## src/rtl/pc_src_pkg.sv

```systemverilog
// Shared encodings for the PC-source sequencer: request kinds, PC mux selects,
// FSM states and default exception vector addresses.
package pc_src_pkg;

    // Request kinds from main control; codes 6 and 7 are illegal and handled as EXC.
    typedef enum logic [2:0] {
        K_NEXT   = 3'd0,
        K_BRANCH = 3'd1,
        K_JUMP   = 3'd2,
        K_JREG   = 3'd3,
        K_RTE    = 3'd4,
        K_EXC    = 3'd5
    } req_kind_t;

    // PC mux select codes; the PC mux decodes exactly these values.
    typedef enum logic [2:0] {
        SEL_ALU_DIRECT = 3'b000,
        SEL_ALU_OUT    = 3'b001,
        SEL_JUMP_SHL2  = 3'b010,
        SEL_MEM_SEXT   = 3'b011,
        SEL_EPC        = 3'b100
    } pc_sel_t;

    typedef enum logic [2:0] {
        ST_IDLE     = 3'd0,
        ST_PC_WR    = 3'd1,
        ST_EXC_EPC  = 3'd2,
        ST_EXC_WAIT = 3'd3,
        ST_EXC_LD   = 3'd4
    } state_t;

    // Default vector byte addresses per exception cause.
    localparam logic [31:0] DEF_VEC_OPC = 32'd253;
    localparam logic [31:0] DEF_VEC_OVF = 32'd254;
    localparam logic [31:0] DEF_VEC_DIV = 32'd255;

    // Anything that is not a plain PC update enters the exception sequence.
    function automatic logic is_exc_kind(input logic [2:0] kind);
        return (kind == K_EXC) || (kind[2:1] == 2'b11);
    endfunction

endpackage

```

## src/rtl/pc_wait_cnt.sv

```systemverilog
// Loadable 4-bit down-counter with a zero flag; times the memory wait window.
module pc_wait_cnt (
    input  logic       clk,
    input  logic       reset_n,
    input  logic       load,
    input  logic       dec,
    input  logic [3:0] load_val,
    output logic       zero
);

    logic [3:0] cnt;

    // Load takes priority; decrement saturates at zero.
    always_ff @(posedge clk or negedge reset_n) begin
        if (!reset_n)
            cnt <= 4'd0;
        else if (load)
            cnt <= load_val;
        else if (dec && (cnt != 4'd0))
            cnt <= cnt - 4'd1;
    end

    assign zero = (cnt == 4'd0);

endmodule

```

## src/rtl/pc_src_ctrl.sv

```systemverilog
// PC-source sequencer: turns one PC-update request into a mux select plus a
// one-cycle PC load, and runs the multi-cycle exception entry (EPC save,
// vector byte read, PC load from memory). All outputs come from flops.
module pc_src_ctrl
    import pc_src_pkg::*;
#(
    parameter int          MEM_LAT = 1,
    parameter logic [31:0] VEC_OPC = DEF_VEC_OPC,
    parameter logic [31:0] VEC_OVF = DEF_VEC_OVF,
    parameter logic [31:0] VEC_DIV = DEF_VEC_DIV
) (
    input  logic        clk,
    input  logic        reset_n,
    input  logic        req_valid,
    output logic        req_ready,
    input  logic [2:0]  req_kind,
    input  logic        br_cond,
    input  logic [1:0]  exc_cause,
    output logic [2:0]  pc_src_sel,
    output logic        pc_write,
    output logic        epc_write,
    output logic        vec_rd,
    output logic [31:0] vec_addr,
    output logic        done
);

    if (MEM_LAT < 1 || MEM_LAT > 15) begin : g_bad_mem_lat
        $error("pc_src_ctrl: MEM_LAT=%0d outside legal range 1..15", MEM_LAT);
    end

    // The counter is loaded on the way into EXC_WAIT, so it must expire after MEM_LAT cycles.
    localparam logic [3:0] WAIT_LOAD = 4'(MEM_LAT - 1);

    state_t      state, state_nx;
    logic        ready_nx, pcw_nx, epcw_nx, vrd_nx, done_nx;
    logic [2:0]  sel_nx;
    logic [31:0] vaddr_nx, exc_vec;
    logic        cnt_load, cnt_dec, cnt_zero;

    // Illegal kinds behave as a nonexistent-opcode exception.
    always_comb begin
        exc_vec = VEC_OPC;
        if (req_kind == K_EXC) begin
            case (exc_cause)
                2'd0:    exc_vec = VEC_OPC;
                2'd1:    exc_vec = VEC_OVF;
                default: exc_vec = VEC_DIV;
            endcase
        end
    end

    // Next state and next value of every registered output.
    always_comb begin
        state_nx = state;
        ready_nx = 1'b0;
        sel_nx   = SEL_ALU_DIRECT;
        pcw_nx   = 1'b0;
        epcw_nx  = 1'b0;
        vrd_nx   = 1'b0;
        done_nx  = 1'b0;
        vaddr_nx = vec_addr;
        cnt_load = 1'b0;
        cnt_dec  = 1'b0;
        case (state)
            ST_IDLE: begin
                ready_nx = 1'b1;
                if (req_valid && req_ready) begin
                    ready_nx = 1'b0;
                    if (is_exc_kind(req_kind)) begin
                        state_nx = ST_EXC_EPC;
                        epcw_nx  = 1'b1;
                        vaddr_nx = exc_vec;
                    end else begin
                        state_nx = ST_PC_WR;
                        done_nx  = 1'b1;
                        pcw_nx   = 1'b1;
                        case (req_kind)
                            K_BRANCH: begin
                                sel_nx = SEL_ALU_OUT;
                                pcw_nx = br_cond;
                            end
                            K_JUMP:  sel_nx = SEL_JUMP_SHL2;
                            K_RTE:   sel_nx = SEL_EPC;
                            default: sel_nx = SEL_ALU_DIRECT;
                        endcase
                    end
                end
            end
            ST_PC_WR: begin
                state_nx = ST_IDLE;
                ready_nx = 1'b1;
            end
            ST_EXC_EPC: begin
                state_nx = ST_EXC_WAIT;
                vrd_nx   = 1'b1;
                cnt_load = 1'b1;
            end
            ST_EXC_WAIT: begin
                if (cnt_zero) begin
                    state_nx = ST_EXC_LD;
                    sel_nx   = SEL_MEM_SEXT;
                    pcw_nx   = 1'b1;
                    done_nx  = 1'b1;
                end else begin
                    cnt_dec = 1'b1;
                end
            end
            ST_EXC_LD: begin
                state_nx = ST_IDLE;
                ready_nx = 1'b1;
            end
            default: begin
                state_nx = ST_IDLE;
                ready_nx = 1'b1;
            end
        endcase
    end

    // State and output registers; req_ready comes up as soon as reset is released.
    always_ff @(posedge clk or negedge reset_n) begin
        if (!reset_n) begin
            state      <= ST_IDLE;
            req_ready  <= 1'b1;
            pc_src_sel <= SEL_ALU_DIRECT;
            pc_write   <= 1'b0;
            epc_write  <= 1'b0;
            vec_rd     <= 1'b0;
            vec_addr   <= 32'd0;
            done       <= 1'b0;
        end else begin
            state      <= state_nx;
            req_ready  <= ready_nx;
            pc_src_sel <= sel_nx;
            pc_write   <= pcw_nx;
            epc_write  <= epcw_nx;
            vec_rd     <= vrd_nx;
            vec_addr   <= vaddr_nx;
            done       <= done_nx;
        end
    end

    pc_wait_cnt u_wait_cnt (
        .clk      (clk),
        .reset_n  (reset_n),
        .load     (cnt_load),
        .dec      (cnt_dec),
        .load_val (WAIT_LOAD),
        .zero     (cnt_zero)
    );

endmodule

```

## config.mk

```make
export PLATFORM = ihp-sg13g2
export DESIGN_NAME = pc_src_ctrl
export DESIGN_NICKNAME = d
export VERILOG_FILES = /design/src/rtl/pc_src_pkg.sv /design/src/rtl/pc_wait_cnt.sv /design/src/rtl/pc_src_ctrl.sv
export SDC_FILE = /design/constraint.sdc
export NUM_CORES = 1
export LEC_CHECK = 0
export ABC_CLOCK_PERIOD_IN_PS = 2600
export BUFFER_PORTS_ARGS = -buffer_cell sg13g2_buf_2
export CORE_AREA = 18 18 81 84
export CTS_CLUSTER_SIZE = 5
export DETAILED_ROUTE_END_ITERATION = 16
export DIE_AREA = 0 0 99 102
export PLACE_DENSITY = 0.74
export SLEW_MARGIN = 20
export SYNTH_ARGS = -nofsm -noshare
export SYNTH_HDL_FRONTEND = slang
export SYNTH_SLANG_ARGS = --single-unit
```

## constraint.sdc

```tcl
create_clock -name clk -period 2.6 [get_ports clk]
set_clock_uncertainty 0.2 [all_clocks]
set_input_delay 0.13 -clock clk [delete_from_list [all_inputs] [get_ports clk]]
set_output_delay 0.13 -clock clk [all_outputs]
set_load 0.05 [all_outputs]
```

==> results of run 1 <==
power groups by stage:
stage | clock (mW) | combinational, mW | sequential (mW)
6_report | 0.0981 | 0.304 | 0.486
5_1_grt | 0.114 | 0.329 | 0.491
4_1_cts | 0.103 | 0.306 | 0.486
3_5_place_dp | 0 | 0.299 | 0.493
3_3_place_gp | 0 | 0.295 | 0.490
2_1_floorplan | 0 | 0.177 | 0.557
per-layer routing:
layer	vias up	share of wire, %
Metal5	-	0
Metal4	0	1.1
Metal3	6	51
Metal2	302	48
Metal1	370	-
flip-flops by register name, summed over array words and instances (netlist names):
signal,count
u_wait_cnt.cnt,4
pc_src_sel,3
state,3
vec_addr,3
done,1
epc_write,1
pc_write,1
req_ready,1
vec_rd,1
critical path, delay by kind of cell:
kind	cells	cell delay, ns
buffers and inverters	3	0.78
and+or+nand+nor	3	0.43
cell usage in the layout (no fill, tap or decap):
cell           count
buf_2             29
tielo             24
dfrbpq_1          18
inv_1              9
a21oi_1            6
nor2_1             6
dlygate4sd3_1      6
or2_1              4
a21o_1             4
mux2_1             4
nor2b_1            3
nor3_1             3
buf_1              3
nor4_1             2
nand3b_1           2
o21ai_1            2
and3_1             2
nand4_1            2
and2_1             1
nand2b_1           1
or4_2              1
nor4_2             1
a22oi_1            1
nand3_1            1
nand2_1            1
worst max path at each step:
stage,slack [ns],startpoint,endpoint,cells after the start
final,1.13,req_valid,pc_src_sel[2]$_DFF_PN0_,6
after detailed placement,1.39,state[1]$_DFFE_PN0P_,u_wait_cnt.cnt[1]$_DFFE_PN0P_,4
after floorplan,1.58,state[1]$_DFFE_PN0P_,u_wait_cnt.cnt[2]$_DFFE_PN0P_,4
after CTS,1.14,req_valid,pc_src_sel[2]$_DFF_PN0_,6
after global placement,1.45,state[1]$_DFFE_PN0P_,u_wait_cnt.cnt[1]$_DFFE_PN0P_,4
after global routing,1.09,req_valid,pc_src_sel[2]$_DFF_PN0_,6
cell type report:
| class | instances | area [um^2] |
|---|---|---|
| clock buffers | 5 | 45.4 |
| clock inverters | 2 | 10.9 |
| fillers | 236 | 2010 |
| inverters | 7 | 38.1 |
| multi-input cells | 47 | 508 |
| flip-flops and latches | 18 | 882 |
| tie cells | 24 | 174 |
| repair buffers | 33 | 337 |
metrics by stage:
stage	utilization, %	hold WS (ns)	cells	total power, mW	setup WS, ns
after floorplan	-	0.0205	126	0.734	1.58
after global placement	45.9	0.0839	123	0.785	1.45
after detailed placement	45.9	0.0938	123	0.792	1.39
after CTS	49.8	0.00683	136	0.895	1.14
after global routing	49.8	0.00829	136	0.934	1.09
final	49.8	0.0120	136	0.888	1.13
cell usage after synthesis:
| cell | instances |
|---|---|
| buf_1 | 29 |
| dfrbpq_1 | 18 |
| inv_1 | 7 |
| a21oi_1 | 6 |
| nor2_1 | 6 |
| a21o_1 | 4 |
| mux2_1 | 4 |
| or2_1 | 4 |
| nor2b_1 | 3 |
| nor3_1 | 3 |
| and3_1 | 2 |
| nand3b_1 | 2 |
| nand4_1 | 2 |
| nor4_1 | 2 |
| o21ai_1 | 2 |
| a22oi_1 | 1 |
| and2_1 | 1 |
| buf_8 | 1 |
| nand2_1 | 1 |
| nand2b_1 | 1 |
| nand3_1 | 1 |
| nor4_2 | 1 |
| or4_2 | 1 |
| tielo | 1 |
logic make-up after synthesis:
logic type	count (synthesis)
AOI/OAI and AO/OA	13
buffers and inverters	37
DFF	18
muxes	4
other	1
and+or+nand+nor	30
==> results.md, run 1 <==
* Status: finished, final reports clean
* Max-fanout violation count at 0
* CTS Buf Count at 5
* Max-cap violations at 0
* RR Startpoint: state[2]$_DFFE_PN0P_
* Compound-cell area share of the yosys netlist at 8.04%
* H-tree depth at 2
* WL Metal3 at 1640 um
* F_max at 0.682 GHz
* Largest stage delay, worst path at 0.35 ns
* Critical Path AT at 1.34 ns
* Post-detail-place hpwl at 2620 um
* CP Class: input port to flop
* Worst-skew pair later-pin latency at 0.19 ns
* Buffers on Ports at 24
* Metal2 wire length at around 1600 um
* Cell variety after synth at 24
* WHS Path Cells at 4
* DR DRC count at 0
* Most used routing layer: Metal2
* Critical Path RT at approximately 2.5 ns
* Min-delay src: exc_cause[1]
* Crit-path max FO at 3
* Final wirelength at approximately 3200 um
* Layout cell share with drive strength beyond 1 at 22.8%
* Synth Register Bits at 18
* PwrDens at 445 nW/um^2
* Placed cell area at 1840 um^2
* RSZ-0062 raised after global routing: no
* Minimum clock period at 1.47 ns
* Die area at 10100 um^2
* Final Wtd Congestion at 0.574
* Internal power at 0.589 mW
* Comb power frac at 34.2%
* Final Setup Violations at 0
* Seq pwr share at between 50% and 60%
* Combinational family with the most area after synthesis: simple AND/OR/NAND/NOR gates
* Final instance area at 2000 um^2
* Multiplexer share of the synthesized area at 4.35%
* Share of the synthesized area in the top cell type at 52.8%
* Hold buffer count at CTS at 6
* CTS root buffer: buf_2
* XOR/XNOR share of the synthesized area at 0%
* Synth-to-layout area growth at 19.6%
* Initial antenna violation count at 0
* Gr ovfl total at 0
* Post-synth top area cell: dfrbpq_1
* Vias/cell at 4.99
* First-pass GRT wire length at 5150 um
* Rows at 17
* Pins Over Slew Limit at 0
* Number of diodes at 0
* Metal3 usage at 8.66%
* HP Class: input port to flop
* Reg-to-reg slack, setup at 1.26 ns
* CP max-delay cell: dlygate4sd3_1
* Top Ports at 49
* Die Span Y at 102 um
* Clock power share at approximately 11%
* Clock transition at path regs at around 0.05 ns
* Routed len/inst at 23.7 um
* Worst Reg-to-Reg Cells at 4
* Clock Path Buffers at 2
* Worst Setup End Kind: flop
* Final Hold Fails at 0
* Setup Fix Bufs, Post-CTS at 0
* Worst-Margin Slew at between 0.2 and 0.3 ns
* Vias in the first global route at 783
* Largest net degree at the start of global routing at 9
* GR Util Metal4 at 0%
* Hold path endpoint: vec_addr[0]$_DFFE_PN0P_
* Switching share of power at 33.7%
* Main area contributors after synthesis: dfrbpq_1, buf_1, mux2_1
* DRT iter0 DRCs at 44
* CP Launch Type: input port
* Sequential area share after synthesis at 52.8%
* Synth warn at 1
* Total number of vias at approximately 680
* Post-route ant nets at 0
* Tcrit/Tclk final at 56.4%
* DR pass1 iterations at 4
* Setup TNS at 0 ns
* Metal4 WL at ~35 um
* Clk sinks at 18
* Synth Area per Inst at 16.2 um^2
* Post-cts gate resize count at 0
* CP dominant cell by count: dlygate4sd3_1
* Post-synthesis simple-gate area fraction at 18.0%
* Die width at slightly below 100 um
* Sw power at 0.299 mW
* Layout Nets at 145
* Synth Instances at 103
* TritonCTS clock tree: built
* Synth Cell Area at ~1700 um^2
* P_leak at 135 nW
* Tapcells at 0
* GRT Util Overall at between 4 and 5%
* Slew margin rel. at 90.0%
* Critical-path cell list: dlygate4sd3_1 > buf_2 > nand2b_1 > nor3_1 > and3_1 > dlygate4sd3_1
* Initial Util at between 40% and 50%
* Reg2reg end: pc_src_sel[2]$_DFF_PN0_
* Core area at roughly 4000 um^2
* Peak VDD IR at about 0.0032 V
* Metal2 Track Usage GR at roughly 11%
(Power assumes the default switching activity.)
==> run 2: changes to the inputs <==
ABC_AREA = 1   (was unset)
ABC_CLOCK_PERIOD_IN_PS = 1500   (was 2600)
PLACE_DENSITY = 0.76   (was 0.74)
clock period = 1.5 ns   (was 2.6 ns; I/O delays follow)
==> results.md, run 2 <==
* Layout Nets at 177
* Max reg flops at 4
* Comb power frac at 38.9%
* Worst-Margin Slew at 0.186 ns
* Worst Setup End Kind: flop
* Routed len/inst at 20.2 um
* Combinational family with the most area after synthesis: simple AND/OR/NAND/NOR gates
* Layout cell share with drive strength beyond 1 at 20.8%
* Number of diodes at 0
* Worst-skew pair later-pin latency at between 0.15 and 0.2 ns
* Initial Util at 43.1%
* Synth Flop Type: dfrbpq_1
* P_leak at 127 nW
* Top reg by flops: u_wait_cnt.cnt
* Max-cap violations at 0
* DRT iter0 DRCs at 56
* Die Span Y at 102 um
* Post-synth top area cell: dfrbpq_1
* Gr ovfl total at 0
* DR DRC count at 0
* Most instantiated cells after synthesis: buf_1, nand2_1, dfrbpq_1
* Critical Path RT at 1.38 ns
* Main area contributors after synthesis: dfrbpq_1, buf_1, nand2_1
* Most common cell after layout, fill and taps aside: buf_2
* WL Metal3 at about 1600 um
* Max-fanout violation count at 0
* Peak VDD IR at 0.00381 V
* RSZ-0062 raised after global routing: no
* DR pass1 iterations at 4
* Metal2 wire length at 1680 um
* Commonest cells after routing, fill and taps aside: buf_2, tielo, nand2_1
* Sw power at 0.655 mW
* Vias in the first global route at roughly 840
* Switching share of power at 37.2%
* CTS root buffer: buf_2
* CP Class: input port to flop
* Synth warn at 1
* Seq pwr share at between 50% and 60%
* Buffers on Ports at 24
* Internal power at 1.11 mW
* Compound-cell area share of the yosys netlist at under 10%
* Filler Cell Count at 226
* Synth Instances at roughly 130
* Most common cell in the netlist: buf_1
* Final Wtd Congestion at 0.528
* Multiplexer share of the synthesized area at 0%
* Crit-path max FO at 4
* Synth Area per Inst at 13.5 um^2
* TritonCTS clock tree: built
* Final Setup Violations at 0
* F_max at 0.716 GHz
* Status: finished, final reports clean
* Minimum clock period at 1.40 ns
* Vias/cell at 4.76
* Clock transition at path regs at around 0.06 ns
* Die area at about 10000 um^2
* Post-route ant nets at 0
* Final hold slack at a little under 0.1 ns
* Clock power share at 10.0%
* Post-detail-place hpwl at 2520 um
* Pins Over Slew Limit at 0
* Critical Path AT at 1.28 ns
* Rows at 17
* HP Class: flop to flop
* Total number of vias at 799
* Synth Cell Area at 1730 um^2
* Tapcells at 0
* XOR/XNOR share of the synthesized area at 0.840%
* GRT Util Overall at 5.07%
* PwrDens at 814 nW/um^2
* Die width at 99 um
* Clk sinks at 18
* Cell variety after synth at 20
* H-tree depth at 2
* First-pass GRT wire length at between 5000 and 6000 um
* Core area at 4010 um^2
* Sequential area share after synthesis at 51.1%
* Metal4 WL at about 150 um
* Slew margin rel. at 92.6%
* Synth Register Bits at 18
* Clock Path Buffers at 2
* Setup TNS at 0 ns
* Largest net degree at the start of global routing at 8
* Tcrit/Tclk final at around 93%
* Share of the synthesized area in the top cell type at between 50% and 60%
* Final wirelength at between 3000 and 4000 um
* Synth-to-layout area growth at 25.4%
* Initial antenna violation count at 0
* Final Hold Fails at 0
* Top Ports at 49
* CP Launch Type: input port
* CTS Buf Count at 5
* Post-synthesis simple-gate area fraction at a little over a quarter
-- run 2: cells by family (layout without fill, tap and decap cells) --
kind of cell,Yosys count,after routing
AND/OR/NAND/NOR,56,56
flip-flops,18,18
AO/OA/AOI/OAI,5,5
XOR/XNOR,1,1
other,1,24
buffers and inverters,47,64
-- run 2: routing by layer --
metal | vias up | global-route usage, % | part of all wire [%]
Metal1 | 431 | - | -
Metal2 | 348 | 12.4 | 49
Metal3 | 18 | 7.84 | 46
Metal4 | 2 | 0.564 | 4.4
Metal5 | - | 0 | 0.18
-- run 2: final cells by class --
type                            instances  area [um^2]  area share, %
Sequential cell                        18          882           40.7
Multi-Input combinational cell         62          528           24.4
Timing Repair Buffer                   39          426           19.7
Tie cell                               24          174           8.04
Inverter                               18         99.8           4.61
Clock buffer                            5         45.4           2.09
Clock inverter                          2         10.9          0.503
-- run 2: power by group through the flow --
stage                     combinational [mW]  sequential, mW  clock (mW)
after floorplan                        0.396            1.03           0
after global placement                 0.651           0.906           0
after detailed placement               0.660           0.911           0
after CTS                              0.681           0.900       0.184
after global routing                   0.747           0.911       0.206
final                                  0.686           0.900       0.176
-- run 2: worst paths after layout --
check | startpoint | endpoint | slack, ns | cells after the start
max | req_kind[0] | vec_addr[0]$_DFFE_PN0P_ | 0.10 | 8
min | vec_addr[1]$_DFFE_PN0P_ | vec_addr[1]$_DFFE_PN0P_ | 0.1 | 2
max reg2reg | state[2]$_DFFE_PN0P_ | pc_src_sel[2]$_DFF_PN0_ | 0.20 | 4
min reg2reg | vec_addr[1]$_DFFE_PN0P_ | vec_addr[1]$_DFFE_PN0P_ | 0.1 | 2
max in group asynchronous | reset_n | u_wait_cnt.cnt[2]$_DFFE_PN0P_ | 0.58 | 3
min in group asynchronous | reset_n | req_ready$_DFF_PN1_ | 0.26 | 2
-- run 2: through the flow --
| stage | cell area, um^2 | util, % | total power, mW | std cells | setup WS, ns |
|---|---|---|---|---|---|
| 6_report | 2170 | 54.0 | 1.76 | 168 | 0.103 |
| 5_1_grt | 2170 | 54.0 | 1.86 | 168 | 0.0665 |
| 4_1_cts | 2150 | 53.7 | 1.77 | 166 | 0.0724 |
| 3_5_place_dp | 1920 | 47.8 | 1.57 | 148 | 0.379 |
| 3_3_place_gp | 1920 | 47.8 | 1.56 | 148 | 0.422 |
| 2_1_floorplan | 1890 | - | 1.43 | 151 | 0.480 |
-- run 2: timing repair --
| action | in CTS | in global routing |
|---|---|---|
| resized for setup | 0 | 0 |
| setup buffers | 0 | 2 |
| endpoints found under the hold margin | 14 | 0 |
| setup endpoints to repair | 0 | 1 |
| hold buffers | 11 | 0 |
-- run 2: critical path, stage by stage --
cell and delay [ns]:
dlygate4sd3_1 0.36, buf_2 0.09, inv_1 0.05, nor3_1 0.13, nand3_1 0.09, dlygate4sd3_1 0.39
nand2_1 0.04, nand2_1 0.05
==> run 3: changes to the inputs <==
CTS_BUF_LIST = sg13g2_buf_4 sg13g2_buf_8   (was unset)
==> results.md, run 3 (synthesized netlist as in run 2, its figures left out) <==
* Min-delay src: vec_addr[1]$_DFFE_PN0P_
* Gr ovfl total at 0
* Layout cell share with drive strength beyond 1 at a little over a fifth
* Final Wtd Congestion at between 0.5 and 0.6
* Top Ports at 49
* Top reg by flops: u_wait_cnt.cnt
* Vias in the first global route at 833
* Clk sinks at 18
* Critical Path RT at between 1 and 1.5 ns
* HP Class: flop to flop
* Buffers on Ports at 24
* Storage cell area at 882 um^2
* Max reg flops at 4
* Worst Setup End Kind: flop
* Critical Path AT at 1.31 ns
* TritonCTS clock tree: built
* Status: finished, final reports clean
* Final instance area at 2210 um^2
* Commonest cells after routing, fill and taps aside: tielo, buf_2, nand2_1
* Clock Path Buffers at 2
* CP Class: input port to flop
* Switching share of power at a little over a third
* Max-fanout violation count at 0
* Pins Over Slew Limit at 0
* Final hold slack at 0.0931 ns
* Clock power share at 12.8%
* Buf/Inv on CP at 4
* DR pass1 iterations at 3
* Initial Util at between 40% and 50%
* Final wirelength at 3480 um
* Core area at between 4000 and 5000 um^2
* Post-detail-place hpwl at 2520 um
* Comb power frac at between 30% and 40%
* Synth-to-layout area growth at 27.8%
* Worst-skew pair later-pin latency at around 0.18 ns
* Tcrit/Tclk final at 95.6%
* Seq pwr share at 49.3%
* DRT iter0 DRCs at 103
* Final Setup Violations at 0
* Minimum clock period at 1.43 ns
* First-pass GRT wire length at 5400 um
* Slew margin rel. at 92.5%
* Sw power at 0.662 mW
* F_max at 0.697 GHz
* Die area at 10100 um^2
* CTS root buffer: buf_4
* Tapcells at 0
* Die width at roughly 99 um
* Largest stage delay, worst path at slightly above 0.4 ns
* Initial antenna violation count at 0
* Crit-path max FO at 5
* Multi-input logic area at approximately 540 um^2
* Number of diodes at 0
* CP Launch Type: input port
* Total power at 1.83 mW
* Filler Cell Count at 222
* Largest net degree at the start of global routing at 8
* Worst-Margin Slew at 0.187 ns
* Placed cell area at 1920 um^2
* Top Family by Delay on Critical Path: buffers and inverters
* Peak VDD IR at 0.00431 V
* Routed len/inst at just over 20 um
* P_leak at 126 nW
* CTS Buf Count at 5
* Setup WS post-layout at 0.0657 ns
* GRT Util Overall at 5.10%
* PwrDens at 829 nW/um^2
* Die Span Y at 102 um
* Critical-path cell list: dlygate4sd3_1 > buf_2 > inv_1 > nor3_2 > nand3_1 > dlygate4sd3_1 > nand2_1 > nand2_1
* Layout Utilization at 55.1%
* CP startpoint: req_kind[2]
* Pre-CTS setup slack at 0.379 ns
* CP max-delay cell: dlygate4sd3_1
* Rows at 17
* Vias/cell at 4.72
* Clock transition at path regs at roughly 0.04 ns
* Post-route ant nets at 0
* DR DRC count at 0
* Max-cap violations at 0
* RR Startpoint: state[2]$_DFFE_PN0P_
* Layout Nets at 178
* H-tree depth at 2
* Internal power at 1.17 mW
* Total number of vias at 798
* Final Hold Fails at 0
[run 3: path summary, 6_finish.rpt]
path | end | slack, ns | depth (start not counted)
max | vec_addr[0]$_DFFE_PN0P_ | 0.07 | 8
min | vec_addr[1]$_DFFE_PN0P_ | 0.09 | 2
max reg2reg | pc_src_sel[2]$_DFF_PN0_ | 0.16 | 4
min reg2reg | vec_addr[1]$_DFFE_PN0P_ | 0.09 | 2
max in group asynchronous | u_wait_cnt.cnt[2]$_DFFE_PN0P_ | 0.58 | 3
min in group asynchronous | req_ready$_DFF_PN1_ | 0.26 | 2
[run 3: worst register-to-register path, stage delays in order, from the launching register on]
cell	delay, ns
dfrbpq_1	0.20
nor2_2	0.11
nand3_1	0.17
nor4_1	0.15
dlygate4sd3_1	0.41
[run 3: timing repair]
| action | CTS | global route |
|---|---|---|
| resized for setup | 0 | 1 |
| hold buffers | 11 | 0 |
| endpoints found under the setup margin | 0 | 2 |
| setup buffers | 0 | 3 |
| hold endpoints to repair | 13 | 0 |
[run 3: final cells by class]
type	count	area share, %
Tie cell	24	7.89
Inverter	18	4.52
Clock buffer	5	3.29
Timing Repair Buffer	40	19.6
Sequential cell	18	39.9
Multi-Input combinational cell	62	24.2
Clock inverter	2	0.493
[run 3: power by group through the flow]
stage / logic (mW) / registers, mW / clock network [mW]
floorplan: 0.396 / 1.03 / 0
global placement: 0.651 / 0.906 / 0
detailed placement: 0.660 / 0.911 / 0
CTS: 0.679 / 0.904 / 0.243
global route: 0.753 / 0.916 / 0.265
finish: 0.693 / 0.903 / 0.235
[run 3: stage by stage]
step,std cells,TNS (ns)
final,169,0
after CTS,166,0
after floorplan,151,0
after global routing,169,-0.00687
after detailed placement,148,0
after global placement,148,0
[run 3: routing by layer]
| layer | wire length (um) | GRT usage (%) | vias up |
|---|---|---|---|
| Metal5 | 0 | 0 | - |
| Metal3 | 1590 | 7.77 | 12 |
| Metal2 | 1790 | 13.2 | 353 |
| Metal4 | 93 | 0 | 0 |
| Metal1 | - | - | 433 |
